--- src/rtl/riscv_pkg.sv ---
// Shared types and default widths for the core's memory-side blocks.
package riscv_pkg;

    typedef enum logic [1:0] {
        IDLE,
        BUSY_I,
        BUSY_D
    } arb_state_t;

    localparam int ADDR_W_DEF = 32;
    localparam int DATA_W_DEF = 32;

endpackage

--- src/rtl/mem_port_arbiter_starve_ctr.sv ---
// Saturating count of consecutive IF arbitration losses.
module arb_starve_ctr #(
    parameter int LIMIT = 4
) (
    input  logic clock,
    input  logic reset,
    input  logic i_inc,
    input  logic i_clr,
    output logic o_at_limit
);

    localparam int CW = $clog2(LIMIT + 1);

    logic [CW-1:0] r_cnt;
    logic          w_at_limit;

    assign w_at_limit = (r_cnt == CW'(LIMIT));
    assign o_at_limit = w_at_limit;

    always_ff @(posedge clock) begin
        if (reset) begin
            r_cnt <= '0;
        end else if (i_clr) begin
            r_cnt <= '0;
        end else if (i_inc && !w_at_limit) begin
            r_cnt <= r_cnt + CW'(1);
        end
    end

endmodule

--- src/rtl/mem_port_arbiter.sv ---
// Single-ported memory arbiter: D has priority, IF is forced through after STARVE_LIMIT losses.
module mem_port_arbiter
    import riscv_pkg::*;
#(
    parameter int ADDR_W       = ADDR_W_DEF,
    parameter int DATA_W       = DATA_W_DEF,
    parameter int STARVE_LIMIT = 4
) (
    input  logic                clock,
    input  logic                reset,
    input  logic                if_req,
    input  logic [ADDR_W-1:0]   if_addr,
    output logic                if_gnt,
    output logic                if_rvalid,
    output logic [DATA_W-1:0]   if_rdata,
    input  logic                d_req,
    input  logic                d_we,
    input  logic [ADDR_W-1:0]   d_addr,
    input  logic [DATA_W-1:0]   d_wdata,
    input  logic [DATA_W/8-1:0] d_be,
    output logic                d_gnt,
    output logic                d_rvalid,
    output logic [DATA_W-1:0]   d_rdata,
    output logic                mem_req,
    output logic                mem_we,
    output logic [ADDR_W-1:0]   mem_addr,
    output logic [DATA_W-1:0]   mem_wdata,
    output logic [DATA_W/8-1:0] mem_be,
    input  logic                mem_ready,
    input  logic [DATA_W-1:0]   mem_rdata
);

    localparam int BE_W = DATA_W / 8;

    arb_state_t        r_state;
    arb_state_t        w_next_state;
    logic              r_we;
    logic [ADDR_W-1:0] r_addr;
    logic [DATA_W-1:0] r_wdata;
    logic [BE_W-1:0]   r_be;
    logic              r_if_rvalid;
    logic [DATA_W-1:0] r_if_rdata;
    logic              r_d_rvalid;
    logic [DATA_W-1:0] r_d_rdata;
    logic              w_if_gnt;
    logic              w_d_gnt;
    logic              w_at_limit;
    logic              w_busy;

    arb_starve_ctr #(
        .LIMIT(STARVE_LIMIT)
    ) u_starve (
        .clock      (clock),
        .reset      (reset),
        .i_inc      (w_d_gnt && if_req),
        .i_clr      (w_if_gnt),
        .o_at_limit (w_at_limit)
    );

    always_comb begin
        w_next_state = r_state;
        w_if_gnt     = 1'b0;
        w_d_gnt      = 1'b0;
        case (r_state)
            IDLE: begin
                if (if_req && (!d_req || w_at_limit)) begin
                    w_if_gnt     = 1'b1;
                    w_next_state = BUSY_I;
                end else if (d_req) begin
                    w_d_gnt      = 1'b1;
                    w_next_state = BUSY_D;
                end
            end
            BUSY_I, BUSY_D: begin
                if (mem_ready) begin
                    w_next_state = IDLE;
                end
            end
            default: w_next_state = IDLE;
        endcase
    end

    always_ff @(posedge clock) begin
        if (reset) begin
            r_state     <= IDLE;
            r_we        <= 1'b0;
            r_addr      <= '0;
            r_wdata     <= '0;
            r_be        <= '0;
            r_if_rvalid <= 1'b0;
            r_if_rdata  <= '0;
            r_d_rvalid  <= 1'b0;
            r_d_rdata   <= '0;
        end else begin
            r_state     <= w_next_state;
            r_if_rvalid <= 1'b0;
            r_d_rvalid  <= 1'b0;
            if (w_if_gnt) begin
                r_we    <= 1'b0;
                r_addr  <= if_addr;
                r_wdata <= '0;
                r_be    <= '1;
            end else if (w_d_gnt) begin
                r_we    <= d_we;
                r_addr  <= d_addr;
                r_wdata <= d_wdata;
                r_be    <= d_we ? d_be : '1;
            end
            if (r_state == BUSY_I && mem_ready) begin
                r_if_rvalid <= 1'b1;
                r_if_rdata  <= mem_rdata;
            end
            if (r_state == BUSY_D && mem_ready) begin
                r_d_rvalid <= 1'b1;
                r_d_rdata  <= r_we ? '0 : mem_rdata;
            end
        end
    end

    // Memory bus is zeroed outside BUSY so IDLE never presents stale fields.
    assign w_busy    = (r_state != IDLE);
    assign mem_req   = w_busy;
    assign mem_we    = w_busy & r_we;
    assign mem_addr  = w_busy ? r_addr  : '0;
    assign mem_wdata = w_busy ? r_wdata : '0;
    assign mem_be    = w_busy ? r_be    : '0;

    assign if_gnt    = w_if_gnt;
    assign d_gnt     = w_d_gnt;
    assign if_rvalid = r_if_rvalid;
    assign if_rdata  = r_if_rdata;
    assign d_rvalid  = r_d_rvalid;
    assign d_rdata   = r_d_rdata;

endmodule

--- config.mk ---
export PLATFORM = asap7
export DESIGN_NAME = mem_port_arbiter
export DESIGN_NICKNAME = d
export VERILOG_FILES = /design/src/rtl/riscv_pkg.sv /design/src/rtl/mem_port_arbiter_starve_ctr.sv /design/src/rtl/mem_port_arbiter.sv
export SDC_FILE = /design/constraint.sdc
export NUM_CORES = 1
export LEC_CHECK = 0
export BUFFER_PORTS_ARGS = -buffer_cell BUFx4_ASAP7_75t_R
export CAP_MARGIN = 20
export CORE_MARGIN = 3
export CORE_UTILIZATION = 35
export CORNER = BC
export CTS_CLUSTER_DIAMETER = 15
export DETAILED_ROUTE_END_ITERATION = 10
export SETUP_SLACK_MARGIN = 2.0
export SLEW_MARGIN = 20
export SYNTH_ARGS = -nofsm -noshare
export SYNTH_HDL_FRONTEND = slang
export SYNTH_SLANG_ARGS = --single-unit
--- constraint.sdc ---
# times in ps, capacitances in fF
create_clock -name clock -period 190 [get_ports clock]
set_input_delay 28.5 -clock clock [delete_from_list [all_inputs] [get_ports clock]]
set_output_delay 28.5 -clock clock [all_outputs]
set_load 5 [all_outputs]
Word-level counts from Yosys, hierarchy flattened --
Cells that the tools add are included.
Storage, ports and cells: flip-flop bits (word level) 140, bits of input ports 138, output and inout port bits 138, word-level logic and storage cells 51
Operators by class: add/subtract/negate cells 1, equal/unequal tests 5, multiplexer cells 20, bitwise operators 1, reductions and logical operators 14
Operators with widths (count):
- 32-bit 2-to-1 mux | 5
- 4-bit 2-to-1 mux | 4
- 1-bit 2-to-1 mux | 7
- 2-bit 2-to-1 mux | 3
- 1-bit logical AND | 5
- 2-bit one-hot mux with 2 select lines | 1
- 2-bit nonzero test | 2
- 2-bit OR reduction | 2
- 3-bit by 1-bit adder with 3-bit output (second input constant) | 1
- 3-bit equality test (second input constant) | 1
- 3-bit != test (second input constant) | 1
- 2-bit by 1-bit equality test with 1-bit output (second input constant) | 1
- 2-bit equality test (second input constant) | 1
- 1-bit zero test | 2
- 2-bit zero test | 1
- 2-bit != test (second input constant) | 1
- 2-bit AND reduction | 1
- 1-bit bitwise AND | 1
- 1-bit logical OR | 1

Logic depth before layout (Yosys ltp) --
Gate-level depths: netlist (run 1).
depth after elaboration 7, depth in mapped cells 8, mapped depth without buffers 5

Cells and area by module --
A second synthesis (run 1) with hierarchy kept.
Second synthesis, totals: cells, all modules 673, area total of the unflattened synthesis 87.699 µm²
By module, submodules not included:
- mem_port_arbiter | times used 1, cells each 655, area each 85.541 µm², seq. area each 39.949 µm²
- arb_starve_ctr | times used 1, cells each 18, area each 2.158 µm², seq. area each 0.875 µm²

Worst setup path after synthesis (run 1) --
OpenSTA, ideal clock, no wires.
path type register to output, start point register r_state[0], end point output port mem_be[0], arrival time 167.0 ps, setup slack -5.5 ps, cell stages (with the launch flop) 6, cell sequence DFFHQNx1 -> AND2x4 -> BUFx12f -> BUFx2 -> BUFx2 -> NOR2x1
Between the ends: cells in the longest elaborated chain, start to end 2
Ends and longest elaborated chain:
- from (decl) | line mem_port_arbiter.sv:35 | arb_state_t r_state;
- from (signal assigned) | line mem_port_arbiter.sv:95 | r_state <= w_next_state;
- 2-bit nonzero test | line mem_port_arbiter.sv:121 | assign w_busy = (r_state != IDLE);
- 4-bit 2-to-1 mux | line mem_port_arbiter.sv:126 | assign mem_be = w_busy ? r_be : '0;
- to (decl) | line mem_port_arbiter.sv:28 | output logic [DATA_W/8-1:0] mem_be,
Every way passes these cells.

Worst setup path after layout (run 1) --
start point register r_state[0], end point output port mem_addr[9]
Between the ends: cells in the longest elaborated chain, start to end 2
Ends and longest elaborated chain:
- 2-bit nonzero test | line mem_port_arbiter.sv:121
- 32-bit 2-to-1 mux | line mem_port_arbiter.sv:124 | assign mem_addr = w_busy ? r_addr : '0;
- to (decl) | line mem_port_arbiter.sv:26 | output logic [ADDR_W-1:0] mem_addr,
Every way passes these cells.

==> results of run 1 <==
[tightest hold or removal path, cell delays in order]
cell      delay [ps]
BUFx4             16
INVx1              6
AOI221x1          12
OA21x2            14
[final timing paths]
check | endpoint | slack [ps] | cells past startpoint
worst max-delay path | mem_addr[9] | -39 | 5
worst max register to register | r_addr[20]$_SDFFE_PP0P_ | -16 | 8
worst min register to register | d_rdata[5]$_SDFFE_PP0P_ | 43 | 2
worst min-delay path | r_addr[5]$_SDFFE_PP0P_ | 2 | 4
[layer usage]
| layer | part of all wire | track usage | vias to the layer above |
|---|---|---|---|
| M5 | 0.082 | 0.03957 | 4 |
| M7 | 0 | 0 | - |
| M3 | 0.43 | 0.1350 | 457 |
| M1 | - | - | 3123 |
| M6 | 0 | 0 | 0 |
| M4 | 0.16 | 0.06121 | 167 |
| M2 | 0.33 | 0.1392 | 4080 |
[flip-flops by register name (all words and copies together) (netlist names)]
signal and cells:
d_rdata 32, d_rvalid 1, if_rdata 32, if_rvalid 1, r_addr 32, r_be 4, r_state 2, r_wdata 32
r_we 1, u_starve.r_cnt 3
[synth_stat cells (all sizes together)]
cell / n
OA211: 65
OAI21: 1
XOR2: 1
OR3: 4
AOI221: 36
AND3: 2
AO31: 1
AOI21: 1
AND2: 5
OA21: 34
INV: 113
NAND3: 1
OR5: 1
AO21: 2
BUF: 52
NAND2: 66
DFFHQN: 140
NOR2: 71
AND4: 1
OR4: 1
AO32: 33
[through the flow]
step,cells,cell area (µm²)
finish,1253,149.4
CTS,1228,146.1
global route,1253,149.4
global placement,996,117.3
floorplan,631,87.32
detailed placement,996,117.3
[area by class of cell]
class / instances / area share
Clock buffer: 22 / 0.02986
Clock inverter: 9 / 0.008684
Inverter: 113 / 0.03376
Multi-Input combinational cell: 328 / 0.2727
Sequential cell: 140 / 0.2733
Tap cell: 114 / 0.02225
Timing Repair Buffer: 527 / 0.3595
[cell families (layout without fill, tap and decap cells)]
group | count (synthesis) | count (layout)
simple gates | 152 | 154
compound gates | 173 | 173
flops | 140 | 140
xor+xnor | 1 | 1
buf+inv | 165 | 671
[cells in the final DEF (no fill, tap or decap), types with 3 or more instances in the layout]
cell type / count
BUFx2: 197
OA211x2: 65
BUFx4: 211
INVx1: 109
BUFx12f: 7
AO32x1: 32
NOR2x1: 8
BUFx16f: 3
AOI221x1: 36
BUFx4f: 3
BUFx10: 16
NOR2x2: 63
NAND2x1: 65
OA21x2: 34
BUFx3: 26
OR3x1: 3
BUFx6f: 81
INVx3: 4
AND2x4: 4
DFFHQNx1: 139
BUFx24: 3
[power groups by stage]
stage	Clock, mW	Sequential, mW	Combinational [mW]
floorplan	0	1.34	0.468
global placement	0	1.34	0.710
detailed placement	0	1.34	0.710
CTS	1.20	1.32	0.954
global route	1.24	1.33	1.03
finish	1.19	1.33	0.987
[timing repair]
item,CTS,global route
gates cloned,12,4
endpoints found under the hold margin,134,16
hold buffers,180,16
pin swaps,4,2
endpoints found under the setup margin,72,149
resized for setup,203,41
setup buffers,9,7
==> flow_summary.toml, run 1 <==
[status]
status = "complete, but fails checks"
failed_checks = "setup timing"

[yosys]
synth_seq_cells = 140
synth_cells = 631
yosys_warnings = 1
seq_area_frac_synth = 0.4677
synth_comb_area_leader = "compound AO/OA/AOI/OAI gates"
ys_types = 28
synthAdderAreaFrac = 0
synth-compound-area-share = 0.2624
synth-xor-area-share = 0.001837
synth_top_cell_by_area = "DFFHQNx1"
avgSynthCellArea_um2 = 0.1383
netlist.area_leader.share = 0.4677
syn_area_um2 = 87.29
synth_nets = 769
synth_simple_gate_area_frac = 0.1545
synth_top_cells_by_area = "DFFHQNx1 (47%), OA211x2 (8.7%), AOI221x1 (8.4%)"

[die]
fp-row-count = 57
die-area_um2 = 474.9
ios = 276
dieHeight_um = 21.79
die_w_um = 21.79
core_um2 = 242.7
start_util = 0.3597

[drt]
firstDrtPassIters = 4
wl_per_cell_um = 2.500
routed_wl_mm = 3.133
drcViolationCount = 0
m2_length_mm = 1.036
m4WireLength_um = 490
drtAntennaViolNets = 0
wl_m3_mm = 1.349
drt_iter0_drc = 138
num_vias = 7831
vias_per_cell = 6.250

[placed_design]
hpwl_mm = 2.214
portBuffers = 275
finalWeightedCongestion = 0.5345
pre_cts_slack_ps = 6.007

[setup_path]
critical_path.top_delay_family = "buffers and inverters"
cp_max_fo = 6
crit_required_ps = 162
critPathBufInv = 3
crit_start = "r_state[0]$_SDFFE_PP0P_"
crit_type = "reg -> out"
max_stage_delay_ps = 40
cp-end-kind = "output port"
path_cells = "BUFx3 > AND2x6 > BUFx24 > NOR2x2 > BUFx6f"
crit_path_start_kind = "flip-flop"
r2r_start = "r_state[1]$_SDFFE_PP0P_"
arrival_ps = 201
critPathSlowestCell = "DFFHQNx1"

[timing]
finalClockSkew_ps = 3.881
report.final.hold_viol_count = 0
setup_viol_count_final = 126
fmax_ghz = 4.362
relSlewSlack = 0.7367
finalHoldWorstSlack_ps = 1.933
fin_crit_sh = 1.207
rsz0062_at_grt = "true"
tightest_slew_ps = 84.26
setup_tns_ps = -2961
setup_ws_ps = -39.24
drv_slew = 0
period_minus_slack_ps = 229.2

[pwr]
p_total_mw = 3.505
p_comb_frac = 0.282
leakage_nw = 100.0
vdd_drop_max_v = 0.01020
swShare = 0.2948
p_int_mw = 2.472
clkPwrFrac = 0.340
powerDensity_nw_per_um2 = 23460
p_seq_frac = 0.379
switchingPower_mw = 1.033

[layout]
syn_to_final_growth_pct = 71.19
drive_gt1_frac = 0.6479
multi_input_area_um2 = 40.75
fin_nets = 1265
fillers = 1161
register_area_um2 = 40.84
num_antenna_cells = 0
fin_util = 0.6158

[clock_tree]
numCtsBuffers = 17
cts_tree = "done"
htree_num_levels = 4
cts_buffer_depth = 2
root_buffer = "BUFx4"
clock-sinks = 140
clkTransAtPathRegs_ps = 15
clk_latency_ps = 61

[grt]
grt_max_degree = 65
grt_overflow = 0
track_usage = 0.07549
grt_pass1_vias = 7462
grt_pass1_wl_mm = 4.464

[hold_path]
holdCritStartpoint = "d_addr[5]"
worst_hold_path_type = "in -> reg"

[job]
max-cap-violations = 0
(Power assumes the default switching activity.)
==> inputs of run 2 (changes only) <==
--- a/config.mk
+++ b/config.mk
@@ -7,11 +7,14 @@
 export LEC_CHECK = 0
 export BUFFER_PORTS_ARGS = -buffer_cell BUFx4_ASAP7_75t_R
 export CAP_MARGIN = 20
+export CELL_PAD_IN_SITES_DETAIL_PLACEMENT = 1
+export CELL_PAD_IN_SITES_GLOBAL_PLACEMENT = 1
 export CORE_MARGIN = 3
 export CORE_UTILIZATION = 35
 export CORNER = BC
 export CTS_CLUSTER_DIAMETER = 15
 export DETAILED_ROUTE_END_ITERATION = 10
+export PLACE_DENSITY_LB_ADDON = 0.1
 export SETUP_SLACK_MARGIN = 2.0
 export SLEW_MARGIN = 20
 export SYNTH_ARGS = -nofsm -noshare
==> flow_summary.toml, run 2 (synthesized netlist as in run 1, its figures left out) <==
[timing]
setup_viol_count_final = 127
relSlewSlack = 0.7704
rsz0062_at_grt = "true"
setup_ws_ps = -30.53
fmax_ghz = 4.534
drv_slew = 0
tightest_slew_ps = 73.48
report.final.hold_viol_count = 0
fin_crit_sh = 1.161
finalClockSkew_ps = 3.044
period_minus_slack_ps = 220.5

[setup_path]
crit_required_ps = 162
path_cells = "AND2x6 > BUFx12f > NOR2x1 > BUFx6f"
critical_path.top_delay_family = "flip-flops"
max_stage_delay_ps = 49
reg2reg_slack_ps = -20
crit_path_start_kind = "flip-flop"
worstRegToRegCells = 9
cp_max_fo = 7
crit_type = "reg -> out"
critPathBufInv = 2
critPathSlowestCell = "DFFHQNx2"
cp.depth = 4
cp-end-kind = "output port"
arrival_ps = 192

[clock_tree]
clk_latency_ps = 61
cts_tree = "done"
root_buffer = "BUFx4"
numCtsBuffers = 17
clkTransAtPathRegs_ps = 14
cts_buffer_depth = 2
clock-sinks = 140
htree_num_levels = 4

[grt]
track_usage = 0.08235
grt_overflow = 0
grt_pass1_wl_mm = 4.854
grt_max_degree = 65
grt_pass1_vias = 7980

[status]
failed_checks = "setup timing"
status = "complete, but fails checks"

[drt]
routed_wl_mm = 3.499
firstDrtPassIters = 4
vias_per_cell = 6.488
wl_per_cell_um = 2.826
num_vias = 8032
drcViolationCount = 0
drt_iter0_drc = 199
drtAntennaViolNets = 0

[die]
die-area_um2 = 474.9
dieHeight_um = 21.79
die_w_um = 21.79
core_um2 = 242.7
ios = 276
fp-row-count = 57
start_util = 0.3597

[layout]
fillers = 1694
layoutNonFillerInstCount = 1238
final_cell_mix = "BUFx4 (204), BUFx2 (188), DFFHQNx1 (138)"
fin_nets = 1249
final_common_cell = "BUFx4"
drive_gt1_frac = 0.6085
num_antenna_cells = 0
syn_to_final_growth_pct = 68.25
register_area_um2 = 40.85
multi_input_area_um2 = 38.29

[placed_design]
finalWeightedCongestion = 0.5175
placedCellCount = 990
portBuffers = 275
hpwl_mm = 2.360
pre_cts_slack_ps = 4.691

[pwr]
leakage_nw = 98.42
powerDensity_nw_per_um2 = 24210
p_total_mw = 3.556
vdd_drop_max_v = 0.008679

[hold_path]
worst_hold_path_type = "in -> reg"
min_path_cells = 4

[job]
max-cap-violations = 0
[run 2: changes by cell type in the layout (fill, tap and decap cells not counted), moves of 2 or more]
| cell | change |
|---|---|
| BUFx6f | +8 |
| CKINVDCx5p33 | +2 |
| AND2x4 | -2 |
| BUFx2 | -9 |
| BUFx3 | -7 |
| BUFx12f | +5 |
| BUFx16f | -3 |
| NOR2x2 | -41 |
| NOR2x1 | +41 |
| BUFx4 | -7 |
| BUFx4f | -2 |
[run 2: power by group]
group	switching, mW	internal [mW]	total, mW
combinational	0.436	0.521	0.957
clock	0.522	0.761	1.28
sequential	0.0759	1.24	1.32
[run 2: worst min-delay path, cell delays in order]
cell      delay, ps
BUFx4            16
INVx1             6
AOI221x1         12
OA21x2           13
[run 2: stage by stage]
step	setup TNS, ps	util	hold WS (ps)	area [µm²]
global route	-3620	0.6052	0.01907	146.9
floorplan	0	-	33.70	87.32
global placement	0	0.4815	40.58	116.8
detailed placement	0	0.4815	40.70	116.8
CTS	-1931	0.5845	0.0006314	141.8
finish	-2495	0.6052	1.045	146.9
[run 2: layer usage]
layer / track usage / wire length [µm] / part of all wire
M7: 0 / 0 / 0
M6: 0 / 0 / 0
M5: 0.04633 / 296 / 0.085
M4: 0.06170 / 490 / 0.14
M3: 0.1567 / 1582 / 0.45
M2: 0.1427 / 1129 / 0.32
[run 2: path summary, 6_finish.rpt]
check | endpoint | from
worst max-delay path | mem_wdata[10] | r_state[1]$_SDFFE_PP0P_
worst min-delay path | r_addr[11]$_SDFFE_PP0P_ | d_addr[11]
worst max register to register | r_addr[4]$_SDFFE_PP0P_ | r_state[1]$_SDFFE_PP0P_
worst min register to register | r_be[0]$_SDFFE_PP0P_ | r_be[0]$_SDFFE_PP0P_
[run 2: cell type report]
cell class,count,share of cell area
multi-input combinational,327,0.2607
sequential,140,0.2782
inverter,113,0.03445
tap,114,0.02263
clock inverter,10,0.01271
clock buffer,22,0.03286
timing repair buffer,512,0.3585
[run 2: timing repair]
action / CTS / global route
endpoints found under the hold margin: 134 / 18
hold buffers: 170 / 18
pin swaps: 4 / 2
setup buffers: 9 / 6
cloned: 6 / 7
endpoints found under the setup margin: 72 / 160
resized for setup: 160 / 61
==> inputs of run 3 (changes only) <==
--- a/config.mk
+++ b/config.mk
@@ -7,7 +7,7 @@
 export LEC_CHECK = 0
 export BUFFER_PORTS_ARGS = -buffer_cell BUFx4_ASAP7_75t_R
 export CAP_MARGIN = 20
-export CELL_PAD_IN_SITES_DETAIL_PLACEMENT = 1
+export CELL_PAD_IN_SITES_DETAIL_PLACEMENT = 0
 export CELL_PAD_IN_SITES_GLOBAL_PLACEMENT = 1
 export CORE_MARGIN = 3
 export CORE_UTILIZATION = 35
==> flow_summary.toml, run 3 (synthesized netlist as in run 1, its figures left out) <==
[status]
status = "complete, but fails checks"
failed_checks = "setup timing"

[layout]
drive_gt1_frac = 0.6134
final_common_cell = "BUFx4"
final_cell_mix = "BUFx4 (204), BUFx2 (196), DFFHQNx1 (138)"
fin_nets = 1245
fin_area_um2 = 145.5
num_antenna_cells = 0
fin_util = 0.5994
fillers = 1169
syn_to_final_growth_pct = 66.65

[grt]
grt_pass1_vias = 7601
track_usage = 0.07581
grt_overflow = 0
grt_pass1_wl_mm = 4.495
grt_max_degree = 65

[pwr]
vdd_drop_max_v = 0.007353
p_total_mw = 3.459
powerDensity_nw_per_um2 = 23780
leakage_nw = 96.93

[drt]
drtAntennaViolNets = 0
routed_wl_mm = 3.095
wl_per_cell_um = 2.508
firstDrtPassIters = 4
vias_per_cell = 6.331
drt_iter0_drc = 144
num_vias = 7812
drcViolationCount = 0

[die]
start_util = 0.3597
die-area_um2 = 474.9
core_um2 = 242.7
ios = 276
die_w_um = 21.79
dieHeight_um = 21.79
fp-row-count = 57

[timing]
setup_tns_ps = -2708
fmax_ghz = 4.490
setup_ws_ps = -32.71
period_minus_slack_ps = 222.7
tightest_slew_ps = 119.1
rsz0062_at_grt = "true"
relSlewSlack = 0.6278
fin_crit_sh = 1.172
drv_slew = 0
finalClockSkew_ps = 3.128
report.final.hold_viol_count = 0
finalHoldWorstSlack_ps = 1.083
setup_viol_count_final = 125

[clock_tree]
cts_tree = "done"
numCtsBuffers = 17
clk_latency_ps = 61
root_buffer = "BUFx4"
clock-sinks = 140
cts_buffer_depth = 2
htree_num_levels = 4
clkTransAtPathRegs_ps = 13

[placed_design]
portBuffers = 275
hpwl_mm = 2.282
finalWeightedCongestion = 0.5175
placed_area_um2 = 116.8

[job]
max-cap-violations = 0

[setup_path]
cp-end-kind = "flip-flop"
cp_max_fo = 64
crit_path_start_kind = "flip-flop"
arrival_ps = 275
crit_type = "reg -> reg"
crit_required_ps = 243

[hold_path]
worst_hold_path_type = "in -> reg"
run 3: cell types whose count changed in the layout (fill, tap and decap cells not counted), moves of 2 or more:
| cell | previous run | this run |
|---|---|---|
| BUFx12f | 12 | 10 |
| BUFx6f | 89 | 85 |
| NOR2x2 | 22 | 29 |
| BUFx2 | 188 | 196 |
| CKINVDCx5p33 | 4 | 2 |
| NOR2x1 | 49 | 42 |
| BUFx3 | 19 | 15 |
run 3: power breakdown:
part | switching (mW) | total, mW | internal, mW | leakage [nW]
logic | 0.420 | 0.919 | 0.499 | 68.9
clock network | 0.493 | 1.22 | 0.729 | 5.17
registers | 0.0776 | 1.32 | 1.24 | 22.8
run 3: worst paths after layout:
| check | startpoint | to | slack, ps | depth (start not counted) |
|---|---|---|---|---|
| worst max-delay path | r_state[1]$_SDFFE_PP0P_ | r_wdata[3]$_SDFFE_PP0P_ | -33 | 6 |
| worst min-delay path | d_addr[30] | r_addr[30]$_SDFFE_PP0P_ | 1 | 4 |
| worst max register to register | r_state[1]$_SDFFE_PP0P_ | r_wdata[3]$_SDFFE_PP0P_ | -33 | 6 |
| worst min register to register | r_be[1]$_SDFFE_PP0P_ | r_be[1]$_SDFFE_PP0P_ | 41 | 1 |
run 3: timing repair:
action,CTS,global route
pin swaps,5,4
hold buffers,176,18
gates cloned,6,0
endpoints found under the setup margin,72,157
setup buffers,11,2
hold endpoints to repair,134,18
gates resized for setup,152,63
run 3: worst max-delay path, stage by stage, from the launching register on:
cell	delay [ps]
DFFHQNx2	49
BUFx3	18
NAND3x1	12
AO31x2	26
BUFx3	16
BUFx24	19
OA211x2	34
run 3: cell type report:
class / count / area (µm²) / share of cell area
Clock buffer: 24 / 4.768 / 0.03278
Clock inverter: 8 / 1.225 / 0.008419
Inverter: 113 / 5.045 / 0.03468
Multi-Input combinational cell: 327 / 38.62 / 0.2655
Sequential cell: 140 / 40.85 / 0.2808
Tap cell: 114 / 3.324 / 0.02285
Timing Repair Buffer: 508 / 51.63 / 0.3549
run 3: layer usage:
metal  wire length [µm]  GRT usage  up-vias  share of wire
M1                    -          -     3083              -
M2                  998     0.1331     4047           0.32
M3                 1369     0.1412      486           0.44
M4                  463    0.06041      188           0.15
M5                  263    0.04106        8          0.085
M6                    0          0        0              0
M7                    0          0        -              0
run 3: metrics by stage:
stage | instances | worst slack, ps
final | 1234 | -32.71
after detailed placement | 990 | 4.718
after CTS | 1215 | -33.58
after global routing | 1234 | -40.97
after global placement | 990 | 8.089
after floorplan | 631 | 2.147
